[src/rtl/vga_scan_controller.sv]
// VGA 640x480@60 scan source: free-running counters, field-memory fetch, aligned pixel/sync outputs.
// Latency: X/Y/ent 2 clocks, HS/VS/BLANK_N 3 clocks from the counters; frame tick is undelayed.
// Backpressure: none; free-running at the pixel clock, and field memory must answer every cycle.
module vga_scan_controller #(
  parameter int H_VISIBLE = 640,
  parameter int H_FRONT   = 16,
  parameter int H_SYNC    = 96,
  parameter int H_BACK    = 48,
  parameter int V_VISIBLE = 480,
  parameter int V_FRONT   = 10,
  parameter int V_SYNC    = 2,
  parameter int V_BACK    = 33,
  parameter int H_SQUARE  = 16,
  parameter int V_SQUARE  = 16,
  parameter int ADDR_W    = 11
) (
  input  logic              iVGA_CLK,
  input  logic              reset,
  output logic [ADDR_W-1:0] oField_Addr,
  input  logic [1:0]        iField_Data,
  output logic [9:0]        oVGA_X,
  output logic [9:0]        oVGA_Y,
  output logic [1:0]        oEnt,
  output logic              oHS,
  output logic              oVS,
  output logic              oBLANK_N,
  output logic              oFrame_Tick
);

  localparam int H_TOTAL = H_VISIBLE + H_FRONT + H_SYNC + H_BACK;
  localparam int V_TOTAL = V_VISIBLE + V_FRONT + V_SYNC + V_BACK;

  localparam logic [9:0] H_LAST      = 10'(H_TOTAL - 1);
  localparam logic [9:0] V_LAST      = 10'(V_TOTAL - 1);
  localparam logic [9:0] H_VIS_END   = 10'(H_VISIBLE);
  localparam logic [9:0] V_VIS_END   = 10'(V_VISIBLE);
  localparam logic [9:0] H_SYNC_BEG  = 10'(H_VISIBLE + H_FRONT);
  localparam logic [9:0] H_SYNC_END  = 10'(H_VISIBLE + H_FRONT + H_SYNC);
  localparam logic [9:0] V_SYNC_BEG  = 10'(V_VISIBLE + V_FRONT);
  localparam logic [9:0] V_SYNC_END  = 10'(V_VISIBLE + V_FRONT + V_SYNC);

  // Cells are powers of two, so the divides are shifts; the row stride is a constant multiply.
  localparam int H_SH = $clog2(H_SQUARE);
  localparam int V_SH = $clog2(V_SQUARE);
  localparam logic [ADDR_W-1:0] COLS = ADDR_W'(H_VISIBLE / H_SQUARE);

  // Stage 0: raster counters
  logic [9:0] h_cnt;
  logic [9:0] v_cnt;

  // Stage 0 combinational decode
  logic              vis0;
  logic              hs_raw0;
  logic              vs_raw0;
  logic [ADDR_W-1:0] addr0;

  // Stage 1
  logic [ADDR_W-1:0] addr1;
  logic [9:0]        x1;
  logic [9:0]        y1;
  logic              vis1;
  logic              hs1;
  logic              vs1;

  // Stage 2
  logic [9:0]        x2;
  logic [9:0]        y2;
  logic              vis2;
  logic              hs2;
  logic              vs2;

  // Stage 3: matches the renderer's RGB output register
  logic              hs3;
  logic              vs3;
  logic              blank_n3;

  // Raster counters: h wraps every line, v advances only on an h wrap.
  always_ff @(posedge iVGA_CLK or posedge reset) begin
    if (reset) begin
      h_cnt <= '0;
      v_cnt <= '0;
    end else if (h_cnt == H_LAST) begin
      h_cnt <= '0;
      v_cnt <= (v_cnt == V_LAST) ? 10'd0 : v_cnt + 10'd1;
    end else begin
      h_cnt <= h_cnt + 10'd1;
    end
  end

  // Visibility, raw sync flags and row-major cell index for the current counters.
  always_comb begin
    vis0    = (h_cnt < H_VIS_END) && (v_cnt < V_VIS_END);
    hs_raw0 = !((h_cnt >= H_SYNC_BEG) && (h_cnt < H_SYNC_END));
    vs_raw0 = !((v_cnt >= V_SYNC_BEG) && (v_cnt < V_SYNC_END));
    addr0   = '0;
    if (vis0) begin
      addr0 = ADDR_W'(v_cnt >> V_SH) * COLS + ADDR_W'(h_cnt >> H_SH);
    end
  end

  // Stage 1: issue the field read and carry position/flags alongside it.
  always_ff @(posedge iVGA_CLK or posedge reset) begin
    if (reset) begin
      addr1 <= '0;
      x1    <= '0;
      y1    <= '0;
      vis1  <= 1'b0;
      hs1   <= 1'b1;
      vs1   <= 1'b1;
    end else begin
      addr1 <= addr0;
      x1    <= h_cnt;
      y1    <= v_cnt;
      vis1  <= vis0;
      hs1   <= hs_raw0;
      vs1   <= vs_raw0;
    end
  end

  // Stage 2: position registers, aligned with the memory's registered read data.
  always_ff @(posedge iVGA_CLK or posedge reset) begin
    if (reset) begin
      x2   <= '0;
      y2   <= '0;
      vis2 <= 1'b0;
      hs2  <= 1'b1;
      vs2  <= 1'b1;
    end else begin
      x2   <= vis1 ? x1 : 10'd0;
      y2   <= vis1 ? y1 : 10'd0;
      vis2 <= vis1;
      hs2  <= hs1;
      vs2  <= vs1;
    end
  end

  // Stage 3: delay sync and blank one more clock to match the renderer's RGB register.
  always_ff @(posedge iVGA_CLK or posedge reset) begin
    if (reset) begin
      hs3      <= 1'b1;
      vs3      <= 1'b1;
      blank_n3 <= 1'b0;
    end else begin
      hs3      <= hs2;
      vs3      <= vs2;
      blank_n3 <= vis2;
    end
  end

  // The field memory's synchronous read is the stage-2 register for the entity code,
  // so it only needs gating here; data fetched for blanking addresses is discarded.
  assign oEnt        = vis2 ? iField_Data : 2'b00;
  assign oField_Addr = addr1;
  assign oVGA_X      = x2;
  assign oVGA_Y      = y2;
  assign oHS         = hs3;
  assign oVS         = vs3;
  assign oBLANK_N    = blank_n3;
  assign oFrame_Tick = (h_cnt == 10'd0) && (v_cnt == V_VIS_END);

endmodule

[config.mk]
export PLATFORM = ihp-sg13g2
export DESIGN_NAME = vga_scan_controller
export DESIGN_NICKNAME = d
export VERILOG_FILES = /design/src/rtl/vga_scan_controller.sv
export SDC_FILE = /design/constraint.sdc
export NUM_CORES = 1
export LEC_CHECK = 0
export BUFFER_PORTS_ARGS = -buffer_cell sg13g2_buf_2
export CAP_MARGIN = 20
export CELL_PAD_IN_SITES_DETAIL_PLACEMENT = 2
export CELL_PAD_IN_SITES_GLOBAL_PLACEMENT = 2
export CORE_AREA = 24 24 142 145
export CTS_BUF_LIST = sg13g2_buf_2
export DETAILED_ROUTE_END_ITERATION = 8
export DIE_AREA = 0 0 166 169
export PLACE_DENSITY = 0.88
export SYNTH_ARGS = -nofsm -noshare
export SYNTH_HDL_FRONTEND = slang
export SYNTH_SLANG_ARGS = --single-unit
[constraint.sdc]
create_clock -name iVGA_CLK -period 3.77 [get_ports iVGA_CLK]
set_input_delay 0 -clock iVGA_CLK [delete_from_list [all_inputs] [get_ports iVGA_CLK]]
set_output_delay 0 -clock iVGA_CLK [all_outputs]
set_load 0.01 [all_outputs]
Word level (Yosys, flattened, before mapping)
Cells that the tools add are included.
{"block": "classes", "add_sub_neg": 3, "div": 0, "magnitude_cmp": 6, "n_eq_ne": 3, "n_mux": 6, "mul": 1, "n_reduce_logical": 7, "bitwise": 0, "shift": 0}
{"operator": "two-way mux 10 bit", "count": 4}
{"operator": "adder 10 x 1 -> 10 bit (second input constant)", "count": 2}
{"operator": "equality test 10 bit (second input constant)", "count": 2}
{"operator": "< comparator 10 bit (second input constant)", "count": 2}
{"operator": "< comparator 10 x 9 -> 1 bit (second input constant)", "count": 2}
{"operator": "adder 11 x 6 -> 11 bit", "count": 1}
{"operator": "two-way mux 11 bit", "count": 1}
{"operator": "equality test 10 x 9 -> 1 bit (second input constant)", "count": 1}
{"operator": ">= comparator 10 bit (second input constant)", "count": 1}
{"operator": ">= comparator 10 x 9 -> 1 bit (second input constant)", "count": 1}
{"operator": "zero test 10 bit", "count": 1}
{"operator": "multiplier 6 x 3 -> 8 bit (second input constant)", "count": 1}
{"operator": "logical AND 1 bit", "count": 4}
{"operator": "zero test 1 bit", "count": 2}
{"operator": "two-way mux 2 bit", "count": 1}
{"block": "word_totals", "mem_count": 0, "out_inout_bits": 37, "romBits": 0, "regBits": 80, "latchBits": 0, "inputBits": 4, "ram_bits": 0}

Logic depth before layout (Yosys ltp)
{"block": "logic_depth", "word_depth": 3, "ltp_mapped": 8, "mapped_depth_nobuf": 6}

Least setup slack after synthesis
Ideal clock, no wire load.
{"block": "synth_timing", "kind": "register to register", "startpoint": "reg h_cnt[5]", "endpoint": "reg v_cnt[8]", "required_ps": 3641, "setup_time_ps": 129, "period_less_slack_ps": 1242, "arrival_ps": 1113, "path_stages_with_launch": 8, "path_slack_ps": 2528, "cell_sequence": "dfrbpq_1 > buf_16 > nor3_2 > and4_1 > buf_8 > nand4_1 > nor3_1 > xnor2_1"}
{"block": "synth_via", "elab_chain_len": 1}
{"item": "start, declared", "line": "48", "source": "logic [9:0] h_cnt;"}
{"item": "start signal, assigned", "line": "86", "source": "h_cnt <= h_cnt + 10'd1;"}
{"item": "equality test 10 bit", "line": "82", "source": "end else if (h_cnt == H_LAST) begin"}
{"item": "end signal, assigned", "line": "84", "source": "v_cnt <= (v_cnt == V_LAST) ? 10'd0 : v_cnt + 10'd1;"}
{"item": "end, declared", "line": "49", "source": "logic [9:0] v_cnt;"}
Every way passes these cells.
A chain may end at the register's enable or synchronous reset.

Final worst setup path
{"block": "layout_timing", "startpoint": "reg v_cnt[5]", "endpoint": "out oFrame_Tick"}
{"block": "layout_via", "elab_chain_len": 2}
{"item": "equality test 10 x 9 -> 1 bit", "line": "159", "source": "assign oFrame_Tick = (h_cnt == 10'd0) && (v_cnt == V_VIS_END);"}
{"item": "logical AND 1 bit", "line": "159"}
{"item": "end, declared", "line": "27", "source": "output logic oFrame_Tick"}
Every way passes these cells.

==> flow_metrics.py <==
metrics = {
    "timing": {
        "post-route-period-util_pct": 41.81,
        "tightest_slew_ns": 0.3160,
        "hold_viol": 0,
        "drv_fanout": 1,
        "final.setup.worst_slack_ns": 2.194,
        "timing.hold.ws_ns": 0.2006,
        "rsz0062_at_grt": "no",
        "fin_setup_tns_ns": 0,
        "fin_crit_ns": 1.576,
        "timing.slew.headroom_pct": 87.40,
        "maxSlewViolCount": 0,
        "clock_skew_ns": 0.009477,
        "max_freq_ghz": 0.6344,
        "setup_viol": 0,
    },
    "status": {
        "violations": "fanout limit",
        "status": "finished with violations",
    },
    "critical_path": {
        "r2r_setup_slack_ns": 2.23,
        "ff2ff_path_depth": 8,
        "crit_family": "simple AND/OR/NAND/NOR gates",
        "worstSetupPathType": "reg -> out",
        "crit_chain": "buf_1 -> buf_1 -> nand4_1 -> nor4_1 -> buf_2",
        "critPathSlowestCell": "nand4_1",
        "cp_max_fo": 8,
        "critPathCaptureType": "primary output",
        "max_stage_delay_ns": 0.27,
        "arrival_ns": 1.58,
        "timing.critical_path.required_ns": 3.77,
        "path_buf_inv": 3,
        "r2r_start": "v_cnt[6]$_DFFE_PP0P_",
        "startpoint_type": "register",
        "timing.rr.end": "oField_Addr[9]$_DFF_PP0_",
        "crit_path_frequent_cell": "buf_1",
    },
    "hold_path": {
        "holdPathStages": 0,
        "hold_path.startpoint": "hs1$_DFF_PP1_",
        "min_to": "hs2$_DFF_PP1_",
        "hold_class": "reg -> reg",
    },
    "logic_synthesis": {
        "syn_inst": 297,
        "synth_comb_area_leader": "simple AND/OR/NAND/NOR gates",
        "synth_area_um2": 6075,
        "synthTopCellsByArea": "dfrbpq_1 65%, xnor2_1 5.5%, and2_1 4.9%",
        "yosysUniqueCellTypes": 29,
        "synthFlopType": "dfrbpq_1",
        "synth-seq-cells": 80,
        "syn-num-nets": 301,
        "seq_area_frac_synth_pct": 64.52,
        "synth_top_area_cell": "dfrbpq_1",
        "synth-simple-area-share_pct": 17.29,
        "syn_area_per_cell_um2": 20.45,
        "yosys.area.top_type_share_pct": 64.52,
        "synth_xor_area_share_pct": 6.213,
        "synth_compound_area_share_pct": 6.571,
        "synthMuxAreaShare_pct": 0.2987,
        "yosys_warnings": 1,
    },
    "final_layout": {
        "antenna_cells": 0,
        "layout_commonest_cell": "dfrbpq_1",
        "nNetsFinal": 374,
        "multi_input_area_um2": 1845,
        "ff_latch_area_um2": 3919,
        "synthToLayoutAreaGrowth_pct": 8.572,
        "fin_area_um2": 6595,
        "drive_above_1_share_pct": 16.03,
        "final_cell_mix": "80 x dfrbpq_1, 57 x buf_2, 33 x and2_1",
        "fillers": 845,
    },
    "route": {
        "wl_per_cell_um": 29.70,
        "via_count": 2292,
        "drcViolationCount": 0,
        "drtPass1Iterations": 4,
        "viasPerCell": 6.228,
        "final_antenna_net_count": 0,
        "drtIter0Drc": 128,
        "drt-total-wl_mm": 10.93,
    },
    "die": {
        "die-area_um2": 28050,
        "tap_cells": 0,
        "die_width_um": 166,
        "rows": 31,
        "die_h_um": 169,
        "initial_utilization_pct": 44.08,
        "fp.coreArea_um2": 13780,
        "num_io_pins": 41,
    },
    "grt": {
        "antenna_found_initial": 0,
        "grt_usage_pct": 5.560,
        "grt.busiest_layer": "Metal2",
        "grt_max_degree": 17,
        "grt.overflow.total": 0,
        "first_global_vias": 2548,
        "grt_pass1_wl_mm": 17.66,
        "use_metal2_pct": 15.23,
        "grt_util_metal4_pct": 0,
        "gr-usage-metal3_pct": 7.911,
    },
    "place": {
        "portBuffers": 40,
        "post_dp_cell_area_um2": 6425,
        "pre_cts_slack_ns": 2.254,
        "dp_hpwl_mm": 8.141,
        "routabilityCongestion": 0.4804,
    },
    "cts": {
        "htree_num_levels": 4,
        "cts.sinks": 80,
        "insertion_delay_ns": 0.34,
        "cts_tree": "built",
        "cts_resized": 0,
        "numCtsBuffers": 17,
        "clk_pin_slew_ns": 0.06,
        "cts-root-buf": "buf_2",
        "clock_path_buffers": 2,
    },
    "power_and_ir_drop": {
        "p_per_area_nw_per_um2": 211.1,
        "p_leak_uw": 0.4713,
        "peakVddDrop_mv": 5.376,
    },
    "flow_run": {
        "cap_viol_max_count": 0,
    },
}
==> cells in the mapped netlist, types with 2 or more instances <==
library cell,number
dfrbpq_1,80
nor3_1,11
nand4_1,4
nand2_1,20
and2_1,33
a21oi_1,18
xnor2_1,23
and4_1,2
nor2_1,18
nand2b_1,2
xor2_1,3
buf_16,2
nor4_1,6
buf_1,11
nor2b_1,6
and3_1,2
buf_2,4
nor3_2,2
nand3_1,8
inv_1,12
a221oi_1,3
o21ai_1,20
==> power breakdown <==
group,switching (µW),total (µW),internal (µW)
Clock,171,259,87.7
Sequential,0,1120,1120
Combinational,12.1,16.1,3.95
Total,183,1390,1210
==> worst register-to-register path, delay by kind of cell, from the launching register on <==
| kind | cells | stage delay (ns) |
|---|---|---|
| xor gates and xnor gates | 1 | 0.14 |
| buffers and inverters | 3 | 0.56 |
| DFF | 1 | 0.26 |
| and+or+nand+nor | 4 | 0.47 |
==> cell families after synthesis <==
logic type,count (synthesis)
AOI/OAI and AO/OA,42
xor gates and xnor gates,26
DFF,80
muxes,1
and+or+nand+nor,117
buffers and inverters,31
==> sequential cells by signal, indices dropped and copies added (netlist names) <==
register,flops
oVS,1
y1,10
h_cnt,10
oVGA_Y,10
oBLANK_N,1
oField_Addr,11
hs2,1
vs1,1
oVGA_X,10
x1,10
vis2,1
v_cnt,10
oHS,1
vs2,1
hs1,1
vis1,1
==> per-layer routing <==
| layer | wire, µm | vias to the layer above |
|---|---|---|
| Metal5 | 0 | - |
| Metal4 | 114 | 0 |
| Metal3 | 4434 | 26 |
| Metal1 | - | 1188 |
| Metal2 | 6379 | 1078 |
==> per-stage QoR <==
step / util (%) / cells / power (µW)
6_report: 47.86 / 368 / 1393
5_1_grt: 47.86 / 368 / 1436
4_1_cts: 47.86 / 368 / 1401
3_5_place_dp: 46.62 / 350 / 1153
3_3_place_gp: 46.62 / 350 / 1152
2_1_floorplan: - / 297 / 1149
==> worst max-delay path by stage <==
| stage | from | endpoint | slack (ns) | depth (start not counted) |
|---|---|---|---|---|
| after global placement | h_cnt[1]$_DFF_PP0_ | v_cnt[9]$_DFFE_PP0P_ | 2.33 | 6 |
| final | v_cnt[5]$_DFFE_PP0P_ | oFrame_Tick | 2.19 | 5 |
| after detailed placement | h_cnt[1]$_DFF_PP0_ | v_cnt[9]$_DFFE_PP0P_ | 2.25 | 6 |
| after floorplan | reset | h_cnt[0]$_DFF_PP0_ | 2.17 | 1 |
| after global routing | v_cnt[5]$_DFFE_PP0P_ | oFrame_Tick | 1.98 | 5 |
| after CTS | v_cnt[5]$_DFFE_PP0P_ | oFrame_Tick | 2.17 | 5 |
==> final cells by class <==
type                            count  area share [%]
Clock buffer                       17           2.338
Multi-Input combinational cell    186           27.98
Timing Repair Buffer               73           9.271
Sequential cell                    80           59.42
Inverter                           12          0.9904
==> repair_timing <==
action	4_1_cts	5_1_grt
setup buffers	0	0
endpoints found under the setup margin	0	0
endpoints found under the hold margin	2	0
hold buffers	1	0
No activity file was read; power rests on OpenSTA's default activity.
